===== config.mk =====
export PLATFORM = ihp-sg13g2
export DESIGN_NAME = peak_finder
export DESIGN_NICKNAME = d
export VERILOG_FILES = /design/src/rtl/peak_finder_pkg.sv /design/src/rtl/peak_finder.sv
export SDC_FILE = /design/constraint.sdc
export NUM_CORES = 1
export LEC_CHECK = 0
export BUFFER_PORTS_ARGS = -buffer_cell sg13g2_buf_2
export CORE_AREA = 20 20 348 351
export DETAILED_ROUTE_END_ITERATION = 6
export DIE_AREA = 0 0 368 371
export GPL_TIMING_DRIVEN = 1
export PLACE_DENSITY = 0.48
export SYNTH_ARGS = -nofsm -noshare
export SYNTH_HDL_FRONTEND = slang
export SYNTH_SLANG_ARGS = --single-unit

===== constraint.sdc =====
create_clock -name clk -period 7.8 [get_ports clk]
set_input_delay 1.56 -clock clk [delete_from_list [all_inputs] [get_ports clk]]
set_output_delay 1.56 -clock clk [all_outputs]
set_load 0.01 [all_outputs]

===== src/rtl/peak_finder_pkg.sv =====
// peak_finder_pkg: shared widths and constants for the peak detector.
//   DEF_DATA_LEN  - default sample magnitude / threshold width
//   DEF_INDEX_LEN - default sample index width
//   DEF_TUSER_LEN - default side-band tag width
//   DEF_COUNT_LEN - default above-threshold counter width
//   DEF_COUNT_MAX - saturation value of the counter at the default width
package peak_finder_pkg;

  localparam int DEF_DATA_LEN  = 64;
  localparam int DEF_INDEX_LEN = 32;
  localparam int DEF_TUSER_LEN = 32;
  localparam int DEF_COUNT_LEN = 32;

  localparam logic [DEF_COUNT_LEN-1:0] DEF_COUNT_MAX = '1;

endpackage


===== src/rtl/peak_finder.sv =====
// peak_finder: streaming per-frame maximum detector with 1-cycle latency.
// Tracks the largest above-threshold sample of each tlast-delimited frame
// and reports its value, index and tag together with a saturating count.
//   clk         - rising-edge clock
//   areset      - asynchronous active-high reset
//   tdata       - unsigned sample magnitude
//   tvalid      - sample qualifier (no backpressure)
//   tlast       - last sample of frame, qualified by tvalid
//   tuser       - side-band tag of the sample
//   index       - sample index within the frame
//   threshold   - detection threshold, sampled on every valid beat
//   peak_index  - index of the frame maximum so far
//   peak_tdata  - value of the frame maximum so far
//   peak_tvalid - one pulse per consumed input beat
//   peak_tlast  - marks the final result of a frame
//   peak_tuser  - tag of the frame maximum so far
//   num_peaks   - above-threshold samples in the frame so far
module peak_finder
  import peak_finder_pkg::*;
#(
  parameter int DATA_LEN  = DEF_DATA_LEN,
  parameter int INDEX_LEN = DEF_INDEX_LEN,
  parameter int TUSER_LEN = DEF_TUSER_LEN,
  parameter int COUNT_LEN = DEF_COUNT_LEN
) (
  input  logic                 clk,
  input  logic                 areset,
  input  logic [DATA_LEN-1:0]  tdata,
  input  logic                 tvalid,
  input  logic                 tlast,
  input  logic [TUSER_LEN-1:0] tuser,
  input  logic [INDEX_LEN-1:0] index,
  input  logic [DATA_LEN-1:0]  threshold,
  output logic [INDEX_LEN-1:0] peak_index,
  output logic [DATA_LEN-1:0]  peak_tdata,
  output logic                 peak_tvalid,
  output logic                 peak_tlast,
  output logic [TUSER_LEN-1:0] peak_tuser,
  output logic [COUNT_LEN-1:0] num_peaks
);

  localparam logic [COUNT_LEN-1:0] CNT_SAT = '1;

  // frame accumulators
  logic                 first_q, first_d;
  logic [DATA_LEN-1:0]  max_q, max_d;
  logic [INDEX_LEN-1:0] idx_q, idx_d;
  logic [TUSER_LEN-1:0] user_q, user_d;
  logic [COUNT_LEN-1:0] cnt_q, cnt_d;

  // output register stage
  logic                 pvalid_q, pvalid_d;
  logic                 plast_q, plast_d;
  logic [DATA_LEN-1:0]  pdata_q, pdata_d;
  logic [INDEX_LEN-1:0] pindex_q, pindex_d;
  logic [TUSER_LEN-1:0] puser_q, puser_d;
  logic [COUNT_LEN-1:0] pcnt_q, pcnt_d;

  // frame-so-far view: a fresh frame behaves as all zeros
  logic [DATA_LEN-1:0]  cur_max;
  logic [INDEX_LEN-1:0] cur_idx;
  logic [TUSER_LEN-1:0] cur_user;
  logic [COUNT_LEN-1:0] cur_cnt;
  logic                 qual, upd;
  logic [DATA_LEN-1:0]  new_max;
  logic [INDEX_LEN-1:0] new_idx;
  logic [TUSER_LEN-1:0] new_user;
  logic [COUNT_LEN-1:0] new_cnt;

  always_comb begin
    cur_max  = first_q ? '0 : max_q;
    cur_idx  = first_q ? '0 : idx_q;
    cur_user = first_q ? '0 : user_q;
    cur_cnt  = first_q ? '0 : cnt_q;

    qual = tvalid && (tdata > threshold);
    // strict compare keeps the earliest of equal maxima
    upd  = qual && (tdata > cur_max);

    new_max  = upd ? tdata : cur_max;
    new_idx  = upd ? index : cur_idx;
    new_user = upd ? tuser : cur_user;
    new_cnt  = (qual && (cur_cnt != CNT_SAT)) ? cur_cnt + 1'b1 : cur_cnt;

    first_d  = first_q;
    max_d    = max_q;
    idx_d    = idx_q;
    user_d   = user_q;
    cnt_d    = cnt_q;
    pdata_d  = pdata_q;
    pindex_d = pindex_q;
    puser_d  = puser_q;
    pcnt_d   = pcnt_q;
    pvalid_d = tvalid;
    plast_d  = tvalid && tlast;

    if (tvalid) begin
      pdata_d  = new_max;
      pindex_d = new_idx;
      puser_d  = new_user;
      pcnt_d   = new_cnt;
      if (tlast) begin
        first_d = 1'b1;
        max_d   = '0;
        idx_d   = '0;
        user_d  = '0;
        cnt_d   = '0;
      end else begin
        first_d = 1'b0;
        max_d   = new_max;
        idx_d   = new_idx;
        user_d  = new_user;
        cnt_d   = new_cnt;
      end
    end
  end

  always_ff @(posedge clk or posedge areset) begin
    if (areset) begin
      first_q  <= 1'b1;
      max_q    <= '0;
      idx_q    <= '0;
      user_q   <= '0;
      cnt_q    <= '0;
      pvalid_q <= 1'b0;
      plast_q  <= 1'b0;
      pdata_q  <= '0;
      pindex_q <= '0;
      puser_q  <= '0;
      pcnt_q   <= '0;
    end else begin
      first_q  <= first_d;
      max_q    <= max_d;
      idx_q    <= idx_d;
      user_q   <= user_d;
      cnt_q    <= cnt_d;
      pvalid_q <= pvalid_d;
      plast_q  <= plast_d;
      pdata_q  <= pdata_d;
      pindex_q <= pindex_d;
      puser_q  <= puser_d;
      pcnt_q   <= pcnt_d;
    end
  end

  assign peak_tvalid = pvalid_q;
  assign peak_tlast  = plast_q;
  assign peak_tdata  = pdata_q;
  assign peak_index  = pindex_q;
  assign peak_tuser  = puser_q;
  assign num_peaks   = pcnt_q;

endmodule


## Yosys cells after proc, flatten, opt, wreduce, memory -nomap -nowiden

Cells that the tools add are included.

- Register bits: 323
- Input port bits: 196
- Output and inout bits: 162

- $add $sub $neg: 1
- Order comparisons: 2
- Equality and inequality tests: 1
- Muxes and demuxes: 13
- Reduce and logical (&&, ||, !) cells: 4

Operators by type and width:

| operator | number |
|---|---|
| $mux 32 | 9 |
| $mux 64 | 3 |
| $gt 64x64->1 | 2 |
| $add 32x1->32 const B | 1 |
| $ne 32x32->1 const B | 1 |
| $logic_and 1x1->1 | 4 |
| $mux 1 | 1 |

## Logic depth before layout (Yosys ltp)

Gate-level depths: netlist (run 1).

- Depth in word-level cells: 5
- Mapped depth: 17

## Least setup slack after synthesis (run 1)

OpenSTA, ideal clock, no wires.

- Path type: input to register
- Start point: input port tdata[51]
- End point: register cnt_q[9]
- Arrival: 3245 ps
- Required time: 7679 ps
- Setup slack: 4434 ps
- Stages on the path: 15
- Path through: buf_4 -> or2_1 -> a221oi_1 -> a221oi_1 -> or3_1 -> a221oi_1 -> or2_1 -> o21ai_1 -> buf_2 -> nor3_2 -> buf_8 -> buf_16 -> nand4_1 -> and3_1 -> or3_1

- Word-level cells in the longest chain between the ends: 5

Ends and longest elaborated chain:

| item | RTL line | RTL |
|---|---|---|
| start, declared | peak_finder.sv:28 | `input logic [DATA_LEN-1:0] tdata,` |
| $gt 64x64->1 | peak_finder.sv:76 | `qual = tvalid && (tdata > threshold);` |
| $logic_and 1x1->1 | peak_finder.sv:76 |  |
| $logic_and 1x1->1 | peak_finder.sv:83 | `new_cnt = (qual && (cur_cnt != CNT_SAT)) ? cur_cnt + 1'b1 : cur_cnt;` |
| $mux 32 | peak_finder.sv:83 |  |
| $mux 32 | peak_finder.sv:102 | `if (tlast) begin` |
| end signal, assigned | peak_finder.sv:136 | `cnt_q <= cnt_d;` |
| end, declared | peak_finder.sv:49 | `logic [COUNT_LEN-1:0] cnt_q, cnt_d;` |

No other way between the ends.
A chain may end at the register's enable or synchronous reset.

## Worst setup path in the final report (run 1)

- Start point: input port tdata[39]
- End point: register idx_q[19]

- Word-level cells in the longest chain between the ends: 5

Ends and longest elaborated chain:

| item | RTL line | RTL |
|---|---|---|
| $gt 64x64->1 | peak_finder.sv:76 |  |
| $logic_and 1x1->1 | peak_finder.sv:76 |  |
| $logic_and 1x1->1 (*) | peak_finder.sv:78 | `upd = qual && (tdata > cur_max);` |
| $mux 32 (*) | peak_finder.sv:81 | `new_idx = upd ? index : cur_idx;` |
| $mux 32 (*) | peak_finder.sv:102 |  |
| end signal, assigned | peak_finder.sv:134 | `idx_q <= idx_d;` |
| end, declared | peak_finder.sv:47 | `logic [INDEX_LEN-1:0] idx_q, idx_d;` |

Mark *: on every way between the ends. The rest lies on a longest branch, timed or not.

==> results by stage, run 1 <==
Timing:
- The number of max-fanout violations in the final report is 0.
- In this run the tightest slew margin relative to its limit is roughly four fifths.
- The routed design could run at a clock period as short as slightly below 5000 ps.
- The max-slew violation count is 0.
- In the finished design, the share of the clock period the worst path needs comes to 63.56%.
- After routing, the total negative slack on setup checks comes to 0 ps.
- The number of hold violations in the final report was 0.
- The maximum clock frequency is 0.2017 GHz.
- Setup violations remaining at the end of the flow were counted as 0.
- Setup repair after global routing left no endpoint under its margin.
- For the pin with the worst max-slew slack, the measured transition is approximately 520 ps.
- The setup clock skew after layout is approximately 8.7 ps.

Job:
- Across the run, the number of max-cap violations was 0.

Routing:
- Dividing the detail-routed wire length by the instance count gives 34.27 um.
- The vias per cell is roughly 6.5.
- The first TritonRoute pass finished after 4 iterations.
- In this run, the number of DRC markers left after iteration 0 of detailed routing was 849.
- The residual antenna-violating net count after detailed routing is 0.
- After detailed routing, the number of remaining DRC violations is 0.
- The total via count in the routed design is roughly 17,000.
- The routed design has 91,710 um of wire.

Floorplan:
- The horizontal die dimension is 368 um.
- The I/O pin total is 358.
- The design received a total of 0 well taps at floorplan.
- The starting utilization of the core area is 31.96%.
- The area of the core region is between 0.1 and 0.15 mm^2.
- The site row count is 86.
- The floorplan die area is about 0.14 mm^2.
- From bottom edge to top edge, the die measures between 300 and 400 um.

Clocking:
- Clock tree synthesis inserted a total of 50 buffers.
- The total number of clock tree sinks is around 320.
- Clock-pin slew was measured on the worst setup and hold paths at about 20 ps.
- The CTS tree is built.
- Buffers added to address setup during post-CTS repair amount to 0.
- The maximum root-to-sink buffer count is 3.
- The hold buffer count at cts is 0.
- The post-cts repair resize count is 0.
- The count of H-tree levels built during CTS is 3.
- At the later pin of the worst-skew pair, clock insertion delay measures 290 ps.
- In this run the clock root is driven by a sg13g2_buf_16.

Power:
- The leakage power figure is 4394 nW.
- In this run the power density over the cells is approximately 120 mW/mm^2.
- The design draws 4.533 mW.
- Across the VDD grid, the largest voltage drop is approximately 3.1 mV.

Critical path:
- Traced cell by cell, the critical path runs through buf_2 > buf_1 > nor2b_1 > o21ai_1 > nand4_1 > nor4_1 > nand3_1 > a21oi_1 > nand3b_1 > a21o_1 > and4_1 > buf_1 > buf_1 > buf_1 > buf_1 > buf_1 > buf_1 > nand2_1 > o21ai_1.
- The worst setup path is of the in -> reg kind.
- Across all register-to-register paths, the minimum setup slack is 3040 ps.
- The startpoint identified for the worst register-to-register timing path is first_q.
- The worst register-to-register path ends at idx_q[19].
- The number of cells on the worst reg-to-reg path is 22.
- The most prevalent standard cell on the critical path is sg13g2_buf_1.
- The data required time at the worst endpoint is around 8000 ps.
- STA classifies the critical path endpoint as a flop.
- The largest fanout on the critical path is 8.
- The worst setup path is launched from a primary input.
- The startpoint of the most critical setup path is tdata[39].
- On the worst path, the slowest cell contributes a delay of 350 ps.
- The arrival time of data at the critical path endpoint is a little over 5000 ps.
- The cell with the largest stage delay on the worst path is sg13g2_nor4_1.
- In this run the worst setup path terminates at idx_q[19].

Run status:
- The flow ran to the end, and the final reports show no timing, DRC or antenna violations.

Logic synthesis:
- The netlist area before placement is 0.03407 mm^2.
- The largest area contributor in the synthesized netlist is sg13g2_dfrbpq_1.
- The count of yosys warnings during synthesis is 1.
- The number of distinct library cells after synthesis is 36.
- Sequential cells were found to cover roughly 46% of the synthesized design area.
- In this run, synthesis produced a sequential element count of 323.
- When the netlist entered floorplanning its net count stood at about 2,500.
- The mean area per synthesized cell is 15.09 um^2.
- The fraction of synthesized cell area taken by the top area cell type is 46.46%.
- The synthesized instance count is 2,257.
- By area the synthesized netlist is led by sg13g2_dfrbpq_1 46%, sg13g2_o21ai_1 9.2%, sg13g2_nand2_1 7.0%.

Hold path:
- The kind of path behind the tightest hold check is reg -> reg.
- The hold path startpoint is num_peaks[11].

Final layout:
- The share of final-layout standard cells stronger than drive strength 1 is 15.99%.
- From synthesis to final layout, the design area changed by 14.18%.
- In the final layout, flip-flops and latches occupy around 0.016 mm^2.
- In the final layout, the multi-input gates occupy ~0.014 mm^2.
- The total number of nets in the final design is around 2,900.
- The filler cell count is 7,002.
- 0 antenna diodes ended up in the layout.

GRT:
- The number of antenna violations at the first check in global routing was 0.
- The first global-routing pass estimated 136,000 um of wire.
- The total congestion overflow after global routing is 0.
- Global routing used 8.556% of the available tracks across all layers.
- The largest net degree at the start of global routing is 9.
- The via count of the first global-routing pass is 18,089.

Placement:
- The port buffer count is 357.
- The final weighted congestion in routability-driven placement is 0.5759.
- The placed wire-length estimate after detailed placement is between 70,000 and 80,000 um.
## power by group
part           switching [mW]  internal, mW  total (mW)
sequential             0.0522          2.40        2.45
combinational           0.287         0.171       0.459
clock                   0.540          1.08        1.62
total                   0.879          3.65        4.53
## how the worst min path moves through the flow
| stage | to | slack [ps] | depth (start not counted) |
|---|---|---|---|
| 2_1_floorplan | cnt_q[25] | 280 | 2 |
| 3_3_place_gp | num_peaks[7] | 280 | 2 |
| 3_5_place_dp | num_peaks[11] | 280 | 2 |
| 4_1_cts | num_peaks[11] | 290 | 2 |
| 5_1_grt | num_peaks[10] | 300 | 2 |
| 6_report | num_peaks[11] | 280 | 2 |
## cells in the mapped netlist (all sizes together)
library cell	count
and4	15
or2	12
a21oi	65
nand2	333
a22oi	164
nor2	61
nand3b	16
nor4	34
nor3	46
mux2	9
nand3	42
buf	240
nand4	55
and3	9
xnor2	39
and2	24
a21o	29
xor2	25
nor2b	59
or3	6
nand2b	66
o21ai	347
a221oi	38
inv	197
dfrbpq	323
or4	3
## cell type report
| type | count | share of cell area, % |
|---|---|---|
| clock buffer | 58 | 6.764 |
| inverter | 197 | 2.766 |
| multi-input combinational | 1497 | 36.91 |
| sequential | 323 | 40.68 |
| timing repair buffer | 601 | 12.88 |
## cell usage in the layout (no fill, tap or decap), types with 25 or more instances in the layout
master,netlist,routed
sg13g2_a21o_1,29,29
sg13g2_a21oi_1,64,64
sg13g2_a221oi_1,38,38
sg13g2_a22oi_1,164,164
sg13g2_buf_1,110,244
sg13g2_buf_16,2,58
sg13g2_buf_2,50,357
sg13g2_dfrbpq_1,323,323
sg13g2_inv_1,195,195
sg13g2_nand2_1,330,330
sg13g2_nand2b_1,66,66
sg13g2_nand3_1,42,42
sg13g2_nand4_1,55,55
sg13g2_nor2_1,60,60
sg13g2_nor2b_1,59,59
sg13g2_nor3_1,44,44
sg13g2_nor4_1,30,30
sg13g2_o21ai_1,347,347
sg13g2_xnor2_1,39,39
sg13g2_xor2_1,25,25
## state kept, by name (all words and copies together), names as in the netlist
name / count
max_q: 64
peak_tdata: 64
cnt_q: 32
idx_q: 32
num_peaks: 32
peak_index: 32
peak_tuser: 32
user_q: 32
first_q: 1
peak_tlast: 1
peak_tvalid: 1
## per-stage QoR
stage	cells	setup slack [ps]	utilization (%)	cell area [um^2]	hold WS (ps)
global route	2676	2497	36.50	38900	302.9
floorplan	2257	588.9	-	34070	275.2
CTS	2676	2901	36.50	38900	287.9
global placement	2618	2610	34.03	36260	283.2
finish	2676	2842	36.50	38900	282.8
detailed placement	2618	2560	34.03	36260	279.9
## routing by layer
layer   wire length [um]  GRT usage, %  part of all wire (%)
Metal2             44910         19.40                    49
Metal3             45250         15.15                    49
Metal4              1527       0.03409                   1.7
Metal5                14             0                 0.015
## worst max-delay path: cells and delay by family
kind                   cells  cell delay, ps
buffers and inverters      8            1450
AO/OA/AOI/OAI              4             550
AND/OR/NAND/NOR            7            1560
## kinds of logic (layout without fill, tap and decap cells)
group,after synthesis,in the layout,share of synthesized area (%)
simple gates,781,781,20.01
flops,323,323,46.46
buf+inv,437,856,11.41
compound gates,643,643,18.91
mux,9,9,0.4794
xor+xnor,64,64,2.728
Note: power is estimated with default switching activity, not from simulation.
==> inputs of run 2 (changes only) <==
==> constraint.sdc (replaced) <==
create_clock -name clk -period 5.07 [get_ports clk]
set_input_delay 1.014 -clock clk [delete_from_list [all_inputs] [get_ports clk]]
set_output_delay 1.014 -clock clk [all_outputs]
set_load 0.01 [all_outputs]
==> run 2 against run 1 <==
- via count rose by 0.71%
- core utilization barely moved
- sequential power rose by 54%
- die area did not move
- flip-flop and latch count did not move
- sequential share of layout area barely moved
- critical path depth fell by 1
- register-to-register slack got worse by 1700 ps
==> results by stage, run 2 (same netlist as run 1, synthesis figures left out) <==
Run status:
- The flow ran to the end, and the final reports show no timing, DRC or antenna violations.

Power:
- Of the total power, the clock network draws 35.7%.
- In this run switching power makes up 19.30% of total power.
- The logic gate share of total power is 10.1%.
- The leakage power figure is between 4000 and 5000 nW.
- Registers are responsible for 54.1% of the overall power.
- For this design the ratio of total power to cell area is between 150 and 200 mW/mm^2.
- The worst-case IR drop observed on VDD is 4.517 mV.
- The analysis attributes to net switching a power of around 1.3 mW.
- The internal power of the cells totals 5.614 mW.
- The total power is 6.962 mW.

Clocking:
- The buffers inserted during post-CTS setup optimization is 0.
- The clock insertion delay at the later pin of the skew report is 290 ps.
- The root buffer cell is sg13g2_buf_16.
- The maximum root-to-sink buffer count is 3.
- Hold repair after CTS inserted 0 buffers.
- The clock transition at the register clock pins on the worst setup and hold paths after CTS is 30 ps.
- The count of H-tree levels built during CTS is 3.
- The CTS tree is built.
- The CTS buffer count is 50.
- The post-cts repair resize count is 0.
- CTS saw 323 sinks.

Routing:
- The number of detailed-route iterations in the first pass is 4.
- The average wire per standard cell is 34.48 um.
- The first routing iteration left 752 violations.
- The post-detailed-routing wire length is 92,220 um.
- The total via count in the routed design is 17,392.
- After detailed routing, the number of remaining DRC violations is 0.
- The residual antenna-violating net count after detailed routing is 0.
- Using the TritonRoute via totals, the vias-per-cell ratio works out to 6.502.

Timing:
- Setup repair after global routing left no endpoint under its margin.
- The setup TNS is 0 ps.
- Subtracting the final worst setup slack from the clock period gives 3779 ps.
- Static timing analysis puts the maximum clock frequency at approximately 0.26 GHz.
- Dividing the final minimum period by the clock period gives 74.53%.
- Across the routed clock network, the largest skew measured is roughly 7 ps.
- The number of hold violations in the final report was 0.
- Setup violations remaining at the end of the flow were counted as 0.
- The number of max-fanout violations in the final report is 0.
- The actual slew at the worst max-slew pin is 477.3 ps.
- The remaining max-slew budget at the tightest pin is 80.97%.
- The max-slew violation count is 0.

Floorplan:
- Once the floorplan was initialized, standard cells occupied about a third of the core.
- The site row count is 86.
- The y dimension of the die is 371 um.
- The I/O pin total is between 300 and 400.
- Across the placement rows, the number of tap cells is 0.
- The horizontal die dimension is around 370 um.
- The floorplan step defined a die boundary enclosing 0.1365 mm^2.
- The area of the core region is 0.1066 mm^2.

GRT:
- The number of antenna violations at the first check in global routing came to 1.
- The via count of the first global-routing pass is 18,208.
- The first global-routing pass estimated 136,600 um of wire.
- The total overflow left after global routing is 0.
- The global routing usage summed across all routing layers is 8.606%.
- Entering global routing, the biggest net connects 9 pins.

Final layout:
- The filler cell count is approximately 7,000.
- For this run, the post-layout net count is 2,865.
- In the layout the commonest cells are 358 x sg13g2_buf_2, 347 x sg13g2_o21ai_1, 330 x sg13g2_nand2_1, 323 x sg13g2_dfrbpq_1, 242 x sg13g2_buf_1.
- The share of final-layout standard cells stronger than drive strength 1 is 16.07%.
- The count of cells in the finished layout, fillers not included, comes to 2,675.
- The number of inserted diodes is 0.
- Leaving out fill and tap cells, the most frequent cell in the layout is sg13g2_buf_2.
- The signed area change from the synthesized netlist to the final layout is 14.17%.
- At the end of the flow the core is filled with cells to 36.49%.

Critical path:
- For this run, the slowest stage of the critical path takes roughly 350 ps.
- The origin of the critical flop-to-flop path is first_q.
- The worst setup path is of the reg -> reg kind.
- The endpoint of the worst register-to-register path is idx_q[10].
- The cell with the largest stage delay on the worst path is sg13g2_nor4_1.
- Setup slack on the worst reg-to-reg path comes out at 1290 ps.
- Data on the critical path is required at its endpoint by 5210 ps.
- The type of element capturing the critical path is a flop.
- Measured in cells, the most critical reg-to-reg path has a length of 18.
- The number of buffers and inverters on the critical path is 7.
- STA puts the critical path data arrival time at just under 4000 ps.
- The most prevalent standard cell on the critical path is sg13g2_buf_1.
- The worst setup path is launched from a flop.
- Broken down by cell family, the worst path's largest delay share belongs to buffers and inverters.
- Traced cell by cell, the critical path runs through buf_1 > buf_1 > buf_1 > buf_1 > nand2_1 > a22oi_1 > nand4_1 > nor4_1 > nand3_1 > a21oi_1 > nand3b_1 > a21o_1 > and4_1 > buf_1 > buf_1 > buf_1 > nand2_1 > o21ai_1.
- Of all nets on the critical path, the largest fanout is 8.

Hold path:
- The path class of the tightest hold or removal check is reg -> reg.
- The worst hold path was traced through 2 stages.
- The path with the worst hold slack has its endpoint at num_peaks[11].
- The hold path startpoint is num_peaks[11].

Placement:
- Routability-driven placement finished with a final weighted congestion of about 0.58.
- The placed wire-length estimate after detailed placement is between 70,000 and 80,000 um.
- Including well taps, the total number of placed cells is between 2,000 and 3,000.
- Port buffering added 357 buffers.

Job:
- The max-cap violation count is 0.
## run 2: cell type report
class	count	area, um^2	area share (%)
Clock buffer	58	2631	6.765
Inverter	197	1078	2.771
Timing Repair Buffer	600	5004	12.87
Sequential cell	323	15820	40.69
Multi-Input combinational cell	1497	14360	36.91
## run 2: how the worst max path moves through the flow
stage | endpoint | slack, ps | start | depth (start not counted)
5_1_grt | idx_q[12] | 870 | first_q | 18
6_report | idx_q[10] | 1290 | first_q | 18
2_1_floorplan | cnt_q[0] | 1100 | areset | 1
3_3_place_gp | idx_q[6] | 1030 | tdata[39] | 16
4_1_cts | idx_q[12] | 1190 | first_q | 18
3_5_place_dp | idx_q[29] | 970 | tdata[39] | 16
## run 2: worst register-to-register path: cells and delay by family (launching register included)
| kind | cells | stage delay (ps) |
|---|---|---|
| simple gates | 7 | 1390 |
| compound gates | 4 | 500 |
| buf+inv | 7 | 1420 |
| flops | 1 | 310 |
## run 2: layer usage
metal / global-route usage (%) / up-vias / routed length (um)
Metal5: 0 / - / 14
Metal1: - / 8802 / -
Metal2: 19.95 / 8196 / 45870
Metal4: 0.1333 / 2 / 2125
Metal3: 14.82 / 392 / 44220
## run 2: per-stage QoR
stage          setup WS, ps  cell area, um^2  hold WS [ps]
2_1_floorplan          1100            34070         275.2
3_3_place_gp           1034            36260         279.9
3_5_place_dp          969.7            36260         280.6
4_1_cts                1188            38890         289.8
5_1_grt               873.3            38890         300.3
6_report               1291            38890         284.5
## run 2: power groups by stage
stage	Combinational, mW	Clock (mW)	Sequential (mW)
finish	0.704	2.49	3.77
detailed placement	0.710	0	3.80
CTS	0.713	2.52	3.77
floorplan	0.420	0	3.82
global placement	0.703	0	3.80
global route	0.785	2.61	3.78
==> inputs of run 3 (changes only) <==
==> constraint.sdc (replaced) <==
create_clock -name clk -period 3.85 [get_ports clk]
set_input_delay 0.77 -clock clk [delete_from_list [all_inputs] [get_ports clk]]
set_output_delay 0.77 -clock clk [all_outputs]
set_load 0.01 [all_outputs]
==> run 3 against run 2 <==
- sequential power grew 32%
- non-clock buffer count grew 24
- critical path depth shrank 3
- register-to-register slack lost 690 ps
- sequential share of layout area shrank 0.29 points
- fmax grew 16%
- wire length grew 0.49%
- power grew 32%
- critical endpoint is now peak_tdata[34]
==> results by stage, run 3 (same netlist as run 1, synthesis figures left out) <==
Timing:
- The number of max-fanout violations in the final report came to 0.
- Across the routed clock network, the largest skew measured is about 9.0 ps.
- In the finished design, the share of the clock period the worst path needs comes to 84.47%.
- At the pin with the least slew margin, the transition time is a little over 500 ps.
- The clock period could shrink to 3252 ps.
- The max-slew violation count came to 0.
- Setup repair after global routing left no endpoint under its margin.
- The number of hold violations in the final report is 0.
- Setup violations remaining at the end of the flow were counted as 0.
- Timing would allow up to 0.3075 GHz.
- In this run the tightest slew margin relative to its limit is 79.34%.
- The setup TNS is 0 ps.

Routing:
- Dividing the detail-routed wire length by the instance count gives between 30 and 40 um.
- The number of detailed-route iterations in the first pass is 6.
- The count of nets left with antenna violations once routing finished came out at 0.
- The total Metal3 wirelength after detailed routing is between 40,000 and 50,000 um.
- The number of DRC markers in iteration 0 is 743.
- The Metal4 wire length is roughly 1900 um.
- The vias per cell is 6.408.
- The post-route DRC violation count is 0.
- The total routed wire length on the Metal2 layer is 46,350 um.
- For this block, the via count after detailed routing is 17,296.
- Summed over all layers, the routed wires come to slightly above 90,000 um.

Critical path:
- STA puts the critical path data arrival time at 3400 ps.
- The critical path's top delay family is simple AND/OR/NAND/NOR gates.
- The slowest stage of the critical path belongs to the cell sg13g2_nor4_1.
- The type of the worst setup path is reg -> reg.
- The signal on the critical path passes through buf_1 > buf_1 > nand2_1 > a22oi_1 > nand4_1 > nor4_1 > nand3_1 > a21oi_1 > nand3b_1 > a21o_1 > and2_1 > buf_1 > buf_1 > a22oi_1 > o21ai_1.
- The largest fanout on the critical path is 8.
- The worst setup path is launched from a flop.
- The largest incremental delay on the critical path is ~360 ps.
- The most prevalent standard cell on the critical path is sg13g2_buf_1.
- The type of element capturing the critical path is a flop.
- The count of buffer and inverter cells on the critical path is 4.
- The data required time at the worst endpoint is 3990 ps.

Final layout:
- Summing all flip-flop and latch instances after layout gives approximately 0.016 mm^2.
- The share of final-layout standard cells stronger than drive strength 1 is 17.01%.
- The filler cell count is 6,937.
- The number of inserted diodes is 0.
- The total number of nets in the final design is between 2,000 and 3,000.
- The most common cell after layout, fill and taps aside is sg13g2_buf_2.
- In the final layout, the multi-input gates occupy 0.01436 mm^2.
- The signed area change from the synthesized netlist to the final layout is 14.98%.
- The top cell types in the final layout, fill and taps aside, are 383 x sg13g2_buf_2, 347 x sg13g2_o21ai_1, 330 x sg13g2_nand2_1, 323 x sg13g2_dfrbpq_1, 237 x sg13g2_buf_1.
- The post-route core utilization is 36.75%.

Floorplan:
- The site row count is 86.
- The I/O pin total is about 360.
- From left edge to right edge, the die measures 368 um.
- The die covers 0.1365 mm^2.
- From bottom edge to top edge, the die measures 371 um.
- For this configuration, the core starts out at a cell density of a little under a third.
- The area of the core region is 0.1066 mm^2.
- The design received a total of 0 well taps at floorplan.

Placement:
- The final weighted congestion in routability-driven placement is 0.5786.
- The port buffer count is 357.
- Once detailed placement completed, the half-perimeter wirelength came to between 70,000 and 80,000 um.

Clocking:
- The CTS tree is built.
- The post-cts repair resize count is 0.
- The tree built by TritonCTS fans out to 323 sinks.
- In this run, post-CTS hold repair placed 0 buffers.
- The buffers inserted during post-CTS setup optimization is 0.
- The count of H-tree levels built during CTS is 3.
- Clock-pin slew was measured on the worst setup and hold paths at 30 ps.
- Counting the buffers created by CTS gives 50.
- At the later pin of the worst-skew pair, clock insertion delay measures 290 ps.
- The tree is rooted in a sg13g2_buf_16.
- No sink is reached through more buffers than the 3 on the longest clock path.

Power:
- In this run the power density over the cells is 235.1 mW/mm^2.
- The power dissipated by switching net loads is ~1.8 mW.
- The internal power of the cells totals 7.408 mW.
- The switching share of power is 19.50%.
- The clock network accounts for 35.8% of the total power.
- In this run the static leakage power is 4394 nW.
- Sequential cells account for 54.0% of the total power.
- The logic gate share of total power is 10.3%.
- The maximum ir drop on the vdd rail is 6.134 mV.

Job:
- Max-cap violations in this run came to 0.

GRT:
- The via count of the first global-routing pass is 18,137.
- Entering global routing, the biggest net connects 9 pins.
- In the global route stage, Metal3 resource usage came out at 15.04%.
- The global routing usage summed across all routing layers is 8.650%.
- The layer flagged by global routing as most heavily used is Metal2.
- The total congestion overflow after global routing is 0.
- The Metal2 routing resource usage after global routing is 19.89%.
- Global routing used 0.1240% of the available Metal4 tracks.
- The number of antenna violations at the first check in global routing came to 0.
- The first global-routing pass estimated 137,600 um of wire.

Run status:
- The flow ran to the end, and the final reports show no timing, DRC or antenna violations.

Hold path:
- The kind of path behind the tightest hold check is reg -> reg.
-- run 3: cell count changes in the layout (fill, tap and decap cells not counted) --
cell	previous run	this run
sg13g2_buf_8	0	3
sg13g2_buf_4	0	1
sg13g2_buf_2	358	383
sg13g2_buf_1	242	237
-- run 3: metrics by stage --
stage | power (mW) | instance area (um^2) | setup WS [ps] | cells | hold WS (ps)
CTS | 9.251 | 39170 | 500.8 | 2699 | 290.6
global route | 9.492 | 39170 | 197.0 | 2699 | 304.2
global placement | 5.951 | 36540 | 288.1 | 2641 | 283.1
finish | 9.207 | 39170 | 598.1 | 2699 | 286.5
floorplan | 5.578 | 34070 | 124.4 | 2257 | 275.2
detailed placement | 5.960 | 36540 | 316.7 | 2641 | 281.2
-- run 3: per-layer routing --
| metal | part of all wire (%) | up-vias |
|---|---|---|
| Metal1 | - | 8851 |
| Metal3 | 48 | 307 |
| Metal5 | 0.0011 | - |
| Metal2 | 50 | 8136 |
| Metal4 | 2.0 | 2 |
-- run 3: worst paths after layout --
path	from	slack [ps]	cells past startpoint	endpoint
hold / removal	num_peaks[10]	290	2	num_peaks[10]
setup reg to reg	first_q	600	15	peak_tdata[34]
hold reg to reg	num_peaks[10]	290	2	num_peaks[10]
max in group asynchronous	areset	2040	6	peak_tlast
min in group asynchronous	areset	720	2	peak_index[12]
setup / recovery	first_q	600	15	peak_tdata[34]
-- run 3: area by class of cell --
cell class / count / share of cell area (%)
multi-input combinational: 1497 / 36.65
clock buffer: 58 / 6.717
timing repair buffer: 624 / 13.48
inverter: 197 / 2.752
sequential: 323 / 40.40
-- run 3: power by group through the flow --
stage / sequential, mW / clock [mW] / combinational, mW
final: 4.97 / 3.29 / 0.948
after global routing: 4.99 / 3.45 / 1.05
after CTS: 4.97 / 3.32 / 0.959
after detailed placement: 5.00 / 0 / 0.958
after global placement: 5.00 / 0 / 0.948
after floorplan: 5.03 / 0 / 0.553
-- run 3: worst reg2reg max path: stages, from the launching register on --
cell	delay, ps
sg13g2_dfrbpq_1	340
sg13g2_buf_1	180
sg13g2_buf_1	160
sg13g2_nand2_1	90
sg13g2_a22oi_1	150
sg13g2_nand4_1	180
sg13g2_nor4_1	360
sg13g2_nand3_1	290
sg13g2_a21oi_1	130
sg13g2_nand3b_1	100
sg13g2_a21o_1	150
sg13g2_and2_1	330
sg13g2_buf_1	240
sg13g2_buf_1	230
sg13g2_a22oi_1	90
sg13g2_o21ai_1	70
